`src/rtl/fp_normalizer.sv`:
```
// ============================================================================
// fp_normalizer : serial leading-one scan driving an external barrel shifter
// Revision      : 1.0
// ============================================================================
`default_nettype none

module fp_normalizer #(
   parameter int MW = 8,
   parameter int EW = 4
) (
   input  logic                   clk,
   input  logic                   rst,
   input  logic                   in_valid,
   output logic                   in_ready,
   input  logic [MW-1:0]          in_mant,
   input  logic [EW-1:0]          in_exp,
   output logic [MW-1:0]          sh_inp,
   output logic [$clog2(MW)-1:0]  sh_shamt,
   output logic                   sh_dir,
   input  logic [MW-1:0]          sh_out,
   output logic                   out_valid,
   input  logic                   out_ready,
   output logic [MW-1:0]          out_mant,
   output logic [EW-1:0]          out_exp,
   output logic                   out_zero,
   output logic                   out_uflow
);

   localparam int SW = $clog2(MW);

   typedef enum logic [1:0] {
      IDLE  = 2'd0,
      SCAN  = 2'd1,
      SHIFT = 2'd2,
      DONE  = 2'd3
   } state_t;

   state_t         state;
   state_t         state_nx;
   logic [MW-1:0]  mant_r;
   logic [EW-1:0]  exp_r;
   logic [SW-1:0]  lzc;
   logic [SW-1:0]  ptr;
   logic           uflow;
   logic [SW-1:0]  amt;
   logic [EW-1:0]  new_exp;

   // Clamping the shift to the exponent keeps new_exp from wrapping below zero.
   assign uflow   = EW'(lzc) > exp_r;
   assign amt     = uflow ? exp_r[SW-1:0] : lzc;
   assign new_exp = exp_r - EW'(amt);

   always_ff @(posedge clk) begin
      if (rst) begin
         state     <= IDLE;
         mant_r    <= '0;
         exp_r     <= '0;
         lzc       <= '0;
         ptr       <= '0;
         out_mant  <= '0;
         out_exp   <= '0;
         out_zero  <= 1'b0;
         out_uflow <= 1'b0;
      end else begin
         state <= state_nx;
         case (state)
            IDLE: begin
               if (in_valid) begin
                  mant_r <= in_mant;
                  exp_r  <= in_exp;
                  lzc    <= '0;
                  ptr    <= SW'(MW - 1);
               end
            end
            SCAN: begin
               if (!mant_r[ptr]) begin
                  if (ptr != '0) begin
                     lzc <= lzc + SW'(1);
                     ptr <= ptr - SW'(1);
                  end else begin
                     out_mant  <= '0;
                     out_exp   <= '0;
                     out_zero  <= 1'b1;
                     out_uflow <= 1'b0;
                  end
               end
            end
            SHIFT: begin
               out_mant  <= sh_out;
               out_exp   <= new_exp;
               out_zero  <= 1'b0;
               out_uflow <= uflow;
            end
            default: ;
         endcase
      end
   end

   always_comb begin
      state_nx  = state;
      in_ready  = 1'b0;
      out_valid = 1'b0;
      sh_inp    = '0;
      sh_shamt  = '0;
      sh_dir    = 1'b0;
      case (state)
         IDLE: begin
            in_ready = 1'b1;
            if (in_valid) state_nx = SCAN;
         end
         SCAN: begin
            if (mant_r[ptr])      state_nx = SHIFT;
            else if (ptr == '0)   state_nx = DONE;
         end
         SHIFT: begin
            sh_inp   = mant_r;
            sh_shamt = amt;
            sh_dir   = 1'b1;
            state_nx = DONE;
         end
         DONE: begin
            out_valid = 1'b1;
            if (out_ready) state_nx = IDLE;
         end
         default: state_nx = IDLE;
      endcase
   end

endmodule

`default_nettype wire
```
`config.mk`:
```
export PLATFORM = asap7
export DESIGN_NAME = fp_normalizer
export DESIGN_NICKNAME = d
export VERILOG_FILES = /design/src/rtl/fp_normalizer.sv
export SDC_FILE = /design/constraint.sdc
export NUM_CORES = 1
export LEC_CHECK = 0
export ABC_AREA = 1
export BUFFER_PORTS_ARGS = -buffer_cell BUFx4_ASAP7_75t_R
export CORE_ASPECT_RATIO = 0.7
export CORE_MARGIN = 1.5
export CORE_UTILIZATION = 50
export CORNER = TC
export DETAILED_ROUTE_END_ITERATION = 12
export PLACE_DENSITY_LB_ADDON = 0.1
export SYNTH_ARGS = -nofsm -noshare
export SYNTH_HDL_FRONTEND = slang
export SYNTH_SLANG_ARGS = --single-unit
```
`constraint.sdc`:
```
# times in ps, capacitances in fF
create_clock -name clk -period 715 [get_ports clk]
set_clock_uncertainty 15 [all_clocks]
set_input_delay 35.75 -clock clk [delete_from_list [all_inputs] [get_ports clk]]
set_output_delay 35.75 -clock clk [all_outputs]
set_load 1 [all_outputs]
```
=== Word-level counts from Yosys, hierarchy flattened ===
Cells that the tools add are included.

* Add/subtract/negate cells: 3
* Order comparisons: 2
* Equal/unequal tests: 9
* Multiplexer cells: 33
* Reductions and logical operators: 9

{| class="wikitable"
|+ Operators by type and width
! operator !! number
|-
| $mux 3 || 8
|-
| $mux 8 || 3
|-
| $pmux 8 s2 || 1
|-
| $pmux 3 s2 || 2
|-
| $ne 2x2->1 const B || 5
|-
| $mux 1 || 8
|-
| $mux 2 || 4
|-
| $mux 4 || 2
|-
| $pmux 2 s4 || 1
|-
| $pmux 4 s2 || 1
|-
| $reduce_and 3->1 || 2
|-
| $eq 2x2->1 const B || 2
|-
| $gt 3x4->1 || 1
|-
| $lt 3x4->1 const B || 1
|-
| $pmux 1 s2 || 2
|-
| $reduce_and 4->1 || 1
|-
| $reduce_bool 2->1 || 2
|-
| $sub 4x3->4 || 1
|-
| $add 3x1->3 const B || 1
|-
| $bmux 1 s3 || 1
|-
| $logic_not 3->1 || 1
|-
| $ne 3x3->1 const B || 1
|-
| $reduce_bool 3->1 || 1
|-
| $sub 3x1->3 const B || 1
|-
| 3 further kinds || 3
|}

* Bits in registers: 34
* Input bits: 24
* Word-level logic and storage cells: 65

=== Depth between registers and ports, before layout ===
Gate-level depths: netlist of run 1.

* Depth in word-level cells: 4
* Gate-level depth with buffers: 10
* Gate-level depth less buffers: 8

=== Worst setup path before layout of run 1 ===
OpenSTA, ideal clock, no wires.

* Path kind: flip-flop to flip-flop
* Start: register ptr[0]
* End: register lzc[1]
* Setup time: 21.5 ps
* Arrival time: 243.3 ps
* Data required time: 678.5 ps
* Setup slack: 435.2 ps
* Stages on the path, launching flop included: 11
* Buffers on the path: 2
* Path through: DFFHQNx1 -> BUFx12f -> INVx11 -> NAND2x2 -> NAND2x2 -> INVx2 -> OAI21x1 -> AOI21x1 -> BUFx6f -> OAI21x1 -> AOI21x1

* Longest elaborated chain between the ends: 4

{| class="wikitable"
|+ Ends and longest elaborated chain
! what !! RTL line !! text
|-
| start, declared || 43 || <nowiki>logic [SW-1:0] ptr;</nowiki>
|-
| start signal, assigned || 72 || <nowiki>ptr <= SW'(MW - 1);</nowiki>
|-
| start signal, assigned || 79 || <nowiki>ptr <= ptr - SW'(1);</nowiki>
|-
| $bmux 1 s3 || 76 || <nowiki>if (!mant_r[ptr]) begin</nowiki>
|-
| $mux 1 (implied by the code) || 76 ||
|-
| $ne 2x2->1 (no source line) || n/a ||
|-
| $reduce_and 4->1 (no source line) (*) || n/a ||
|-
| end signal, assigned || 78 || <nowiki>lzc <= lzc + SW'(1);</nowiki>
|-
| end, declared || 42 || <nowiki>logic [SW-1:0] lzc;</nowiki>
|}

Every way passes the cells marked *; elsewhere a longest branch is shown, timed or not. The select of a mux whose other input is x is not followed.
A chain may end at the register's enable or synchronous reset.

=== Final worst setup path of run 1 ===
* Start: register state[0]
* End: output port sh_shamt[1]

* Longest elaborated chain between the ends: 2

{| class="wikitable"
|+ Ends and longest elaborated chain
! what !! RTL line !! text
|-
| start, declared || 38 || <nowiki>state_t state;</nowiki>
|-
| start signal, assigned || 65 || <nowiki>state <= state_nx;</nowiki>
|-
| $eq 2x2->1 || 106 || <nowiki>case (state)</nowiki>
|-
| $mux 3 || 106 ||
|-
| end, declared || 18 || <nowiki>output logic [$clog2(MW)-1:0] sh_shamt,</nowiki>
|}

Every way passes these cells.

==> flow_metrics.env, run 1 <==
export IMPL_status="finished clean"
export IMPL_grt_pass1_wl_um=1060
export IMPL_drt_iter0_drc=69
export IMPL_track_usage=0.06514
export IMPL_max_cap_violations=0
export IMPL_syn_area_per_cell_um2=0.1208
export IMPL_clkLatencyLatePin_ps=52
export IMPL_die_w_um=12.67
export IMPL_fmax_mhz=2412
export IMPL_clkTransAtPathRegs_ps=33
export IMPL_max_slew_margin_rel=0.3969
export IMPL_finalWirelength_um=654
export IMPL_core_um2=62.29
export IMPL_grt_pass1_vias=2163
export IMPL_cts_buffers=5
export IMPL_drive_above_1_share=0.3694
export IMPL_ant_nets=0
export IMPL_min_delay_path_class="in -> reg"
export IMPL_antenna_cells=0
export IMPL_ys_top_cells_by_count="INVx1 (38), DFFHQNx1 (34), AOI21x1 (33), OAI21x1 (31), NAND2x1 (29)"
export IMPL_tns_ps=0
export IMPL_ys_types=27
export IMPL_worst_r2r_cell_count=8
export IMPL_yosys_register_bits=34
export IMPL_hold_start="rst"
export IMPL_ff_latch_area_um2=9.914
export IMPL_worstPathRequired_ps=664
export IMPL_final_min_clock_period_ps=414.6
export IMPL_drc=0
export IMPL_slew_viol_final=0
export IMPL_vdd_drop_max_v=0.002622
export IMPL_root_buffer="BUFx2"
export IMPL_dp_cells=353
export IMPL_hold_viol=0
export IMPL_num_nets_final=356
export IMPL_die_area_um2=123.8
export IMPL_vias=2382
export IMPL_cts_max_path_buffers=2
export IMPL_post_synth_top_area_fraction=0.3029
export IMPL_fin_cells=381
export IMPL_grt_ovfl_total=0
export IMPL_hold_end="out_uflow"
export IMPL_rsz0062_at_grt="no"
export IMPL_cts_resized=0
export IMPL_critical_path_slowest_cell="DFFHQNx1"
export IMPL_cp_max_fo=17
export IMPL_dp_hpwl_um=506.9
export IMPL_yosys_most_used_dff="DFFHQNx1"
export IMPL_fin_crit_sh=0.5798
export IMPL_worst_pin_slew_ps=193.0
export IMPL_mappedNetlistNets=295
export IMPL_yosysSeqAreaShare=0.3029
export IMPL_synthArstFlopShare=0
export IMPL_top_layer="M5"
export IMPL_critPathLaunchType="register"
export IMPL_crit_path_frequent_cell="INVx1"
export IMPL_m2Wirelength_um=295
export IMPL_nFillCells=375
export IMPL_cp_data_arrival_time_ps=364
export IMPL_yosysWarnings=1
export IMPL_start_util=0.5255
export IMPL_first_pass_iters=2
export IMPL_crit_type="reg -> out"
export IMPL_port_buffers=51
export IMPL_wl_m3_um=276
export IMPL_hold_depth=2
export IMPL_ff2ff_setup_slack_ps=350
export IMPL_wl_m4_um=59
export IMPL_r2r_start="ptr[0]"
export IMPL_multiInputGateArea_um2=18.74
export IMPL_htreeDepth=2
export IMPL_synth_top_cell_by_area="DFFHQNx1"
export IMPL_netlist_instances=271
export IMPL_path_cells="INVx1, NOR2x1, INVx1, OR3x1, OAI21x1, BUFx4"
export IMPL_place_congestion=0.5179
export IMPL_area_growth_pct=21.25
export IMPL_synth_area_um2=32.73
export IMPL_setup_viol=0
export IMPL_p_leak_nw=37.12
export IMPL_wl_per_cell_um=1.717
export IMPL_p_per_area_nw_per_um2=7211
export IMPL_cts_sinks=34
export IMPL_synth_area_top_cells="DFFHQNx1 (30%), AOI21x1 (12%), OAI21x1 (11%), NAND2x1 (7.8%), OA21x2 (7.2%)"
export IMPL_die_h_um=9.769
export IMPL_cts_tree="built"
export IMPL_cp_end_kind="output pin"
export IMPL_routed_via_density=6.252
export IMPL_r2r_end="out_exp[2]"
export IMPL_cpPeakStageDelay_ps=111
export IMPL_io_pin_count=52
export IMPL_synth_most_common_cell="INVx1"
export IMPL_rows=24
export IMPL_grt_start_max_net_pins=24
[timing repair]
item	in CTS	in global routing
hold buffers	20	0
setup buffers	0	0
hold endpoints to repair	20	0
[layout make-up]
type | instances | area share
clock buffer | 8 | 0.01910
multi-input combinational | 175 | 0.4721
inverter | 45 | 0.05584
tap | 48 | 0.03527
sequential | 34 | 0.2498
timing repair buffer | 71 | 0.1679
[sequential cells by signal, indices dropped and copies added, names as in the netlist]
| signal | cells |
|---|---|
| out_uflow | 1 |
| state | 2 |
| lzc | 3 |
| exp_r | 4 |
| mant_r | 8 |
| ptr | 3 |
| out_zero | 1 |
| out_mant | 8 |
| out_exp | 4 |
[cells by family (layout without fill, tap and decap cells)]
kind of cell,count (synthesis),count (layout),synth area share
and+or+nand+nor,77,77,0.2321
buffers and inverters,62,124,0.1247
AOI/OAI and AO/OA,93,93,0.3158
xor gates and xnor gates,5,5,0.02450
DFF,34,34,0.3029
[power by group]
part	total [W]	leakage, nW	internal (W)	switching [W]
Clock	0.0000363	0.853	0.0000168	0.0000194
Sequential	0.0000986	7.59	0.0000784	0.0000202
Combinational	0.000151	28.7	0.0000591	0.0000922
[metrics by stage]
step | setup slack, ps | instance area (µm²) | power (W) | utilization | hold slack, ps
floorplan | 435.2 | 32.73 | 0.0002387 | - | 30.61
global placement | 360.7 | 37.47 | 0.0002502 | 0.6016 | 47.95
detailed placement | 356.4 | 37.47 | 0.0002513 | 0.6016 | 47.97
CTS | 300.1 | 39.69 | 0.0002874 | 0.6372 | 5.157
global route | 288.3 | 39.69 | 0.0002964 | 0.6372 | 5.835
finish | 300.4 | 39.69 | 0.0002862 | 0.6372 | 6.568
[layer usage]
metal / GRT usage / vias up
M1: - / 985
M2: 0.1641 / 1238
M3: 0.1098 / 125
M4: 0.02783 / 34
M5: 0.01677 / 0
M6: 0 / 0
M7: 0 / -
[worst max path at each step]
| stage | slack, ps | startpoint | to |
|---|---|---|---|
| floorplan | 435 | ptr[0] | lzc[1] |
| global placement | 361 | ptr[0] | out_uflow |
| detailed placement | 356 | ptr[0] | out_exp[2] |
| CTS | 300 | state[0] | sh_shamt[1] |
| global route | 288 | state[0] | sh_shamt[0] |
| finish | 300 | state[0] | sh_shamt[1] |
[layout by cell type, fill, tap and decap left out]
cell type / synthesis / final
AND2x2: 2 / 2
AND3x1: 12 / 12
AO21x1: 6 / 6
AOI21x1: 33 / 33
BUFx10: 0 / 1
BUFx2: 8 / 26
BUFx4: 0 / 51
BUFx4f: 2 / 1
DFFHQNx1: 34 / 34
INVx1: 38 / 38
INVx11: 1 / 1
INVx2: 5 / 5
INVx3: 1 / 1
NAND2x1: 29 / 29
NAND2x2: 4 / 4
NAND3x1: 6 / 6
NOR2x1: 19 / 19
NOR2x2: 2 / 2
NOR3x1: 1 / 1
OA21x2: 23 / 23
OAI21x1: 31 / 31
OR2x2: 1 / 1
OR3x1: 1 / 1
XNOR2x2: 3 / 3
XOR2x2: 2 / 2
[worst max-delay path: cells and delay by family, from the launching register on]
kind	cells	cell delay [ps]
AND/OR/NAND/NOR	2	109
flip-flops	1	111
AO/OA/AOI/OAI	1	18
buffers and inverters	3	71
Power figures use the tool's default switching activity.
==> run 2: changes to the inputs <==
==> constraint.sdc (replaced) <==
# times in ps, capacitances in fF
create_clock -name clk -period 365 [get_ports clk]
set_clock_uncertainty 15 [all_clocks]
set_input_delay 18.25 -clock clk [delete_from_list [all_inputs] [get_ports clk]]
set_output_delay 18.25 -clock clk [all_outputs]
set_load 1 [all_outputs]
==> run 2 against run 1 <==
Against the previous run:
- cell area increased by 6.7%
- worst hold slack got worse by 1.2 ps
- non-clock buffer count increased by 35
- global-route usage increased by 0.13 points
- worst setup slack got worse by 280 ps
- first-iteration DRC count increased by 2.9%
==> flow_metrics.env, run 2 (synthesis gave the netlist of run 1 again) <==
export IMPL_track_usage=0.06648
export IMPL_cp_data_arrival_time_ps=315
export IMPL_fin_crit_sh=0.9542
export IMPL_grt_pass1_wl_um=1092
export IMPL_nFillCells=341
export IMPL_die_h_um=9.769
export IMPL_tns_ps=0
export IMPL_die_area_um2=123.8
export IMPL_wl_m3_um=288
export IMPL_wl_m4_um=53
export IMPL_dp_cells=358
export IMPL_num_nets_final=391
export IMPL_routed_via_density=6.192
export IMPL_hold_end="out_exp[3]"
export IMPL_r2r_end="out_mant[1]"
export IMPL_grt_pass1_vias=2410
export IMPL_crit_type="reg -> out"
export IMPL_dp_hpwl_um=497.6
export IMPL_grt_start_max_net_pins=24
export IMPL_final_min_clock_period_ps=348.3
export IMPL_critPathTopFamily="flip-flops"
export IMPL_ff2ff_setup_slack_ps=45
export IMPL_grt_util_m3=0.1169
export IMPL_hold_start="rst"
export IMPL_clkLatencyLatePin_ps=52
export IMPL_grtUsagem4=0.02214
export IMPL_max_cap_violations=0
export IMPL_vdd_drop_max_v=0.004709
export IMPL_start_util=0.5255
export IMPL_antenna_cells=0
export IMPL_r2r_start="state[0]"
export IMPL_io_pin_count=52
export IMPL_final_common_cell="BUFx2"
export IMPL_hold_viol=0
export IMPL_ff_latch_area_um2=9.914
export IMPL_crit_path_frequent_cell="NOR2x1"
export IMPL_worstPathRequired_ps=332
export IMPL_setup_viol=0
export IMPL_clkTransAtPathRegs_ps=33
export IMPL_die_w_um=12.67
export IMPL_worst_pin_slew_ps=107.3
export IMPL_p_total_w=0.0005743
export IMPL_hold_depth=3
export IMPL_top_regs="mant_r x8, out_mant x8"
export IMPL_port_buffers=51
export IMPL_status="finished clean"
export IMPL_busiest_layer="M2"
export IMPL_area_growth_pct=29.35
export IMPL_slew_viol_final=0
export IMPL_crit_buf_inv=2
export IMPL_grt_ovfl_total=0
export IMPL_cts_max_path_buffers=2
export IMPL_htreeDepth=2
export IMPL_min_delay_path_class="in -> reg"
export IMPL_cts_buffers=5
export IMPL_finalWirelength_um=664
export IMPL_max_slew_margin_rel=0.6648
export IMPL_root_buffer="BUFx2"
export IMPL_cpPeakStageDelay_ps=70
export IMPL_critical_path_slowest_cell="DFFHQNx1"
export IMPL_cts_sinks=34
export IMPL_p_per_area_nw_per_um2=13560
export IMPL_fmax_mhz=2871
export IMPL_worst_r2r_cell_count=8
export IMPL_wl_per_cell_um=1.596
export IMPL_final_cell_mix="BUFx2 (56), BUFx4 (51), INVx1 (36)"
export IMPL_core_um2=62.29
export IMPL_rows=24
export IMPL_cp_max_fo=5
export IMPL_multiInputGateArea_um2=18.74
export IMPL_rsz0062_at_grt="no"
export IMPL_p_leak_nw=40.40
export IMPL_critPathLaunchType="register"
export IMPL_path_cells="INVx1, NOR2x1, NOR2x1, AOI21x1, OA21x2, NAND2x1, OAI21x1, BUFx4"
export IMPL_postCtsSetupBuffers=0
export IMPL_m2_usage=0.1642
export IMPL_drive_above_1_share=0.4348
export IMPL_cp_end_kind="output pin"
export IMPL_drt_iter0_drc=71
export IMPL_fin_cells=416
export IMPL_ant_nets=0
export IMPL_drc=0
export IMPL_cts_tree="built"
export IMPL_first_pass_iters=2
export IMPL_m2Wirelength_um=294
export IMPL_vias=2576
export IMPL_place_congestion=0.5092
[run 2: how the worst max path moves through the flow]
| stage | slack, ps | depth (start not counted) | endpoint | start |
|---|---|---|---|---|
| 6_report | 17 | 8 | sh_shamt[0] | lzc[2] |
| 5_1_grt | 3 | 9 | sh_shamt[0] | lzc[1] |
| 4_1_cts | 5 | 9 | sh_shamt[0] | lzc[1] |
| 3_5_place_dp | 59 | 4 | exp_r[1] | state[0] |
| 3_3_place_gp | 63 | 4 | exp_r[0] | state[0] |
| 2_1_floorplan | 85 | 10 | lzc[1] | ptr[0] |
[run 2: through the flow]
stage | hold WS [ps] | area (µm²) | worst slack, ps | util
after global routing | 4.852 | 42.34 | 3.029 | 0.6798
final | 5.331 | 42.34 | 16.72 | 0.6798
after floorplan | 13.11 | 32.73 | 85.20 | -
after CTS | 2.772 | 42.31 | 5.495 | 0.6793
after global placement | 38.05 | 37.91 | 62.76 | 0.6086
after detailed placement | 38.15 | 37.91 | 58.88 | 0.6086
[run 2: power by group]
part	internal (W)	leakage [nW]	total, W	switching, W
sequential	0.000153	7.59	0.000181	0.0000275
combinational	0.000127	32.0	0.000322	0.000195
clock	0.0000330	0.853	0.0000708	0.0000378
[run 2: cell type report]
| cell class | instances | area share |
|---|---|---|
| Multi-Input combinational cell | 175 | 0.4425 |
| Sequential cell | 34 | 0.2342 |
| Timing Repair Buffer | 106 | 0.2194 |
| Inverter | 45 | 0.05303 |
| Tap cell | 48 | 0.03306 |
| Clock buffer | 8 | 0.01791 |
[run 2: what timing repair did]
| action | 4_1_cts | 5_1_grt |
|---|---|---|
| setup endpoints to repair | 0 | 3 |
| hold endpoints to repair | 32 | 0 |
| gates resized for setup | 0 | 2 |
| hold buffers | 50 | 0 |
[run 2: worst register-to-register path, stage delays in order, from the launching register on]
cell and delay (ps):
DFFHQNx1 87, NOR2x1 46, INVx3 21, NOR2x2 21, INVx2 18, NAND2x2 44
OAI21x1 23, AOI21x1 14, BUFx2 22
[run 2: per-layer routing]
layer | up-vias | part of all wire
M7 | - | 0
M6 | 0 | 0
M5 | 2 | 0.042
M4 | 38 | 0.080
M3 | 126 | 0.43
M2 | 1355 | 0.44
M1 | 1055 | -
==> run 3: changes to the inputs <==
--- a/config.mk
+++ b/config.mk
@@ -7,7 +7,7 @@
 export LEC_CHECK = 0
 export ABC_AREA = 1
 export BUFFER_PORTS_ARGS = -buffer_cell BUFx4_ASAP7_75t_R
-export CORE_ASPECT_RATIO = 0.7
+export CORE_ASPECT_RATIO = 0.8
 export CORE_MARGIN = 1.5
 export CORE_UTILIZATION = 50
 export CORNER = TC
==> run 3 against run 2 <==
Against the previous run:
- combinational power fell by 1%
- clock power increased by 5.4%
- non-clock buffer count up 2
- flip-flop and latch count did not move
- wire length decreased by 0.45%
- total power rose by 0.70%
- first-iteration DRC count decreased by 15%
- die area is 0.37% lower
- worst setup slack hardly changed
- largest power group unchanged
==> flow_metrics.env, run 3 (synthesis gave the netlist of run 1 again) <==
export IMPL_dp_hpwl_um=494.6
export IMPL_cp_max_fo=13
export IMPL_vdd_drop_max_v=0.003896
export IMPL_io_pin_count=52
export IMPL_cp_end_kind="register"
export IMPL_cts_buffers=5
export IMPL_critical_path_slowest_cell="DFFHQNx1"
export IMPL_core_um2=63.31
export IMPL_fmax_mhz=2871
export IMPL_p_leak_nw=40.99
export IMPL_cpPeakStageDelay_ps=84
export IMPL_num_nets_final=393
export IMPL_critPathLaunchType="register"
export IMPL_start_util=0.5170
export IMPL_fin_hold_ws_ps=3.587
export IMPL_status="finished clean"
export IMPL_die_w_um=12.05
export IMPL_clkTransAtPathRegs_ps=34
export IMPL_drc=0
export IMPL_finalWirelength_um=661
export IMPL_multiInputGateArea_um2=18.74
export IMPL_htreeDepth=2
export IMPL_track_usage=0.06848
export IMPL_nFillCells=356
export IMPL_grt_start_max_net_pins=24
export IMPL_top_regs="mant_r x8, out_mant x8"
export IMPL_ant_nets=0
export IMPL_min_delay_path_class="in -> reg"
export IMPL_grt_pass1_wl_um=1086
export IMPL_port_buffers=51
export IMPL_fin_crit_sh=0.9541
export IMPL_worst_pin_slew_ps=109.0
export IMPL_max_cap_violations=0
export IMPL_area_growth_pct=30.38
export IMPL_crit_path_frequent_cell="INVx2"
export IMPL_p_total_w=0.0005784
export IMPL_die_area_um2=123.3
export IMPL_cts_max_path_buffers=2
export IMPL_final_common_cell="BUFx2"
export IMPL_first_pass_iters=4
export IMPL_ff_latch_area_um2=9.929
export IMPL_fin_ws_ps=16.74
export IMPL_wl_per_cell_um=1.570
export IMPL_max_slew_margin_rel=0.6595
export IMPL_cp_data_arrival_time_ps=374
export IMPL_cts_sinks=34
export IMPL_place_congestion=0.5313
export IMPL_final_cell_mix="BUFx2 (55), BUFx4 (51), INVx1 (35)"
export IMPL_final_min_clock_period_ps=348.3
export IMPL_clkLatencyLatePin_ps=53
export IMPL_post_place_ws_ps=43.19
export IMPL_vias=2528
export IMPL_rows=26
export IMPL_grt_ovfl_total=0
export IMPL_cts_tree="built"
export IMPL_routed_via_density=6.005
export IMPL_postLayoutCellArea_um2=42.68
export IMPL_p_per_area_nw_per_um2=13550
export IMPL_hold_viol=0
export IMPL_crit_type="reg -> reg"
export IMPL_die_h_um=10.24
export IMPL_path_cells="INVx2, NOR2x1, INVx3, NOR2x2, INVx2, NAND2x2, OAI21x1, AOI21x1, BUFx2"
export IMPL_slew_viol_final=0
export IMPL_dpl_instance_area_um2=38.02
export IMPL_drive_above_1_share=0.4417
export IMPL_grt_pass1_vias=2369
export IMPL_worstPathRequired_ps=391
export IMPL_root_buffer="BUFx2"
export IMPL_drt_iter0_drc=60
export IMPL_antenna_cells=0
export IMPL_setup_viol=0
-- run 3: what timing repair did --
action | 4_1_cts | 5_1_grt
setup buffers | 0 | 2
setup endpoints to repair | 0 | 3
resized for setup | 0 | 4
hold buffers | 50 | 0
hold endpoints to repair | 32 | 0
-- run 3: path summary, 6_finish.rpt --
path | start | endpoint | slack [ps] | depth (start not counted)
hold / removal | rst | out_zero | 4 | 3
setup / recovery | state[1] | out_mant[3] | 17 | 9
hold reg to reg | out_exp[3] | out_exp[3] | 47 | 3
setup reg to reg | state[1] | out_mant[3] | 17 | 9
-- run 3: layout make-up --
class | instances | area share
inverters | 45 | 0.05296
repair buffers | 108 | 0.2217
well taps | 52 | 0.03553
flip-flops and latches | 34 | 0.2327
clock buffers | 7 | 0.01811
multi-input cells | 175 | 0.4390
-- run 3: where the power goes --
group	internal [W]	leakage [nW]	switching, W
clock network	0.0000368	0.955	0.0000378
logic	0.000127	32.4	0.000192
registers	0.000154	7.64	0.0000316
total	0.000317	41.0	0.000261
-- run 3: per-layer routing --
metal / up-vias / wire, µm / track usage
M7: - / 0 / 0
M6: 0 / 0 / 0
M5: 0 / 27 / 0.02263
M4: 34 / 69 / 0.03208
M3: 138 / 281 / 0.1170
M2: 1298 / 283 / 0.1628
M1: 1058 / - / -
-- run 3: critical path: cells and delay by family, from the launching register on --
family	cells	cell delay, ps
compound gates	2	33
buf+inv	4	93
flops	1	84
simple gates	3	103
-- run 3: metrics by stage --
stage	util	instances	setup TNS, ps
floorplan	-	271	0
global placement	0.6006	362	0
detailed placement	0.6006	362	0
CTS	0.6704	419	0
global route	0.6741	421	-0.6490
finish	0.6741	421	0
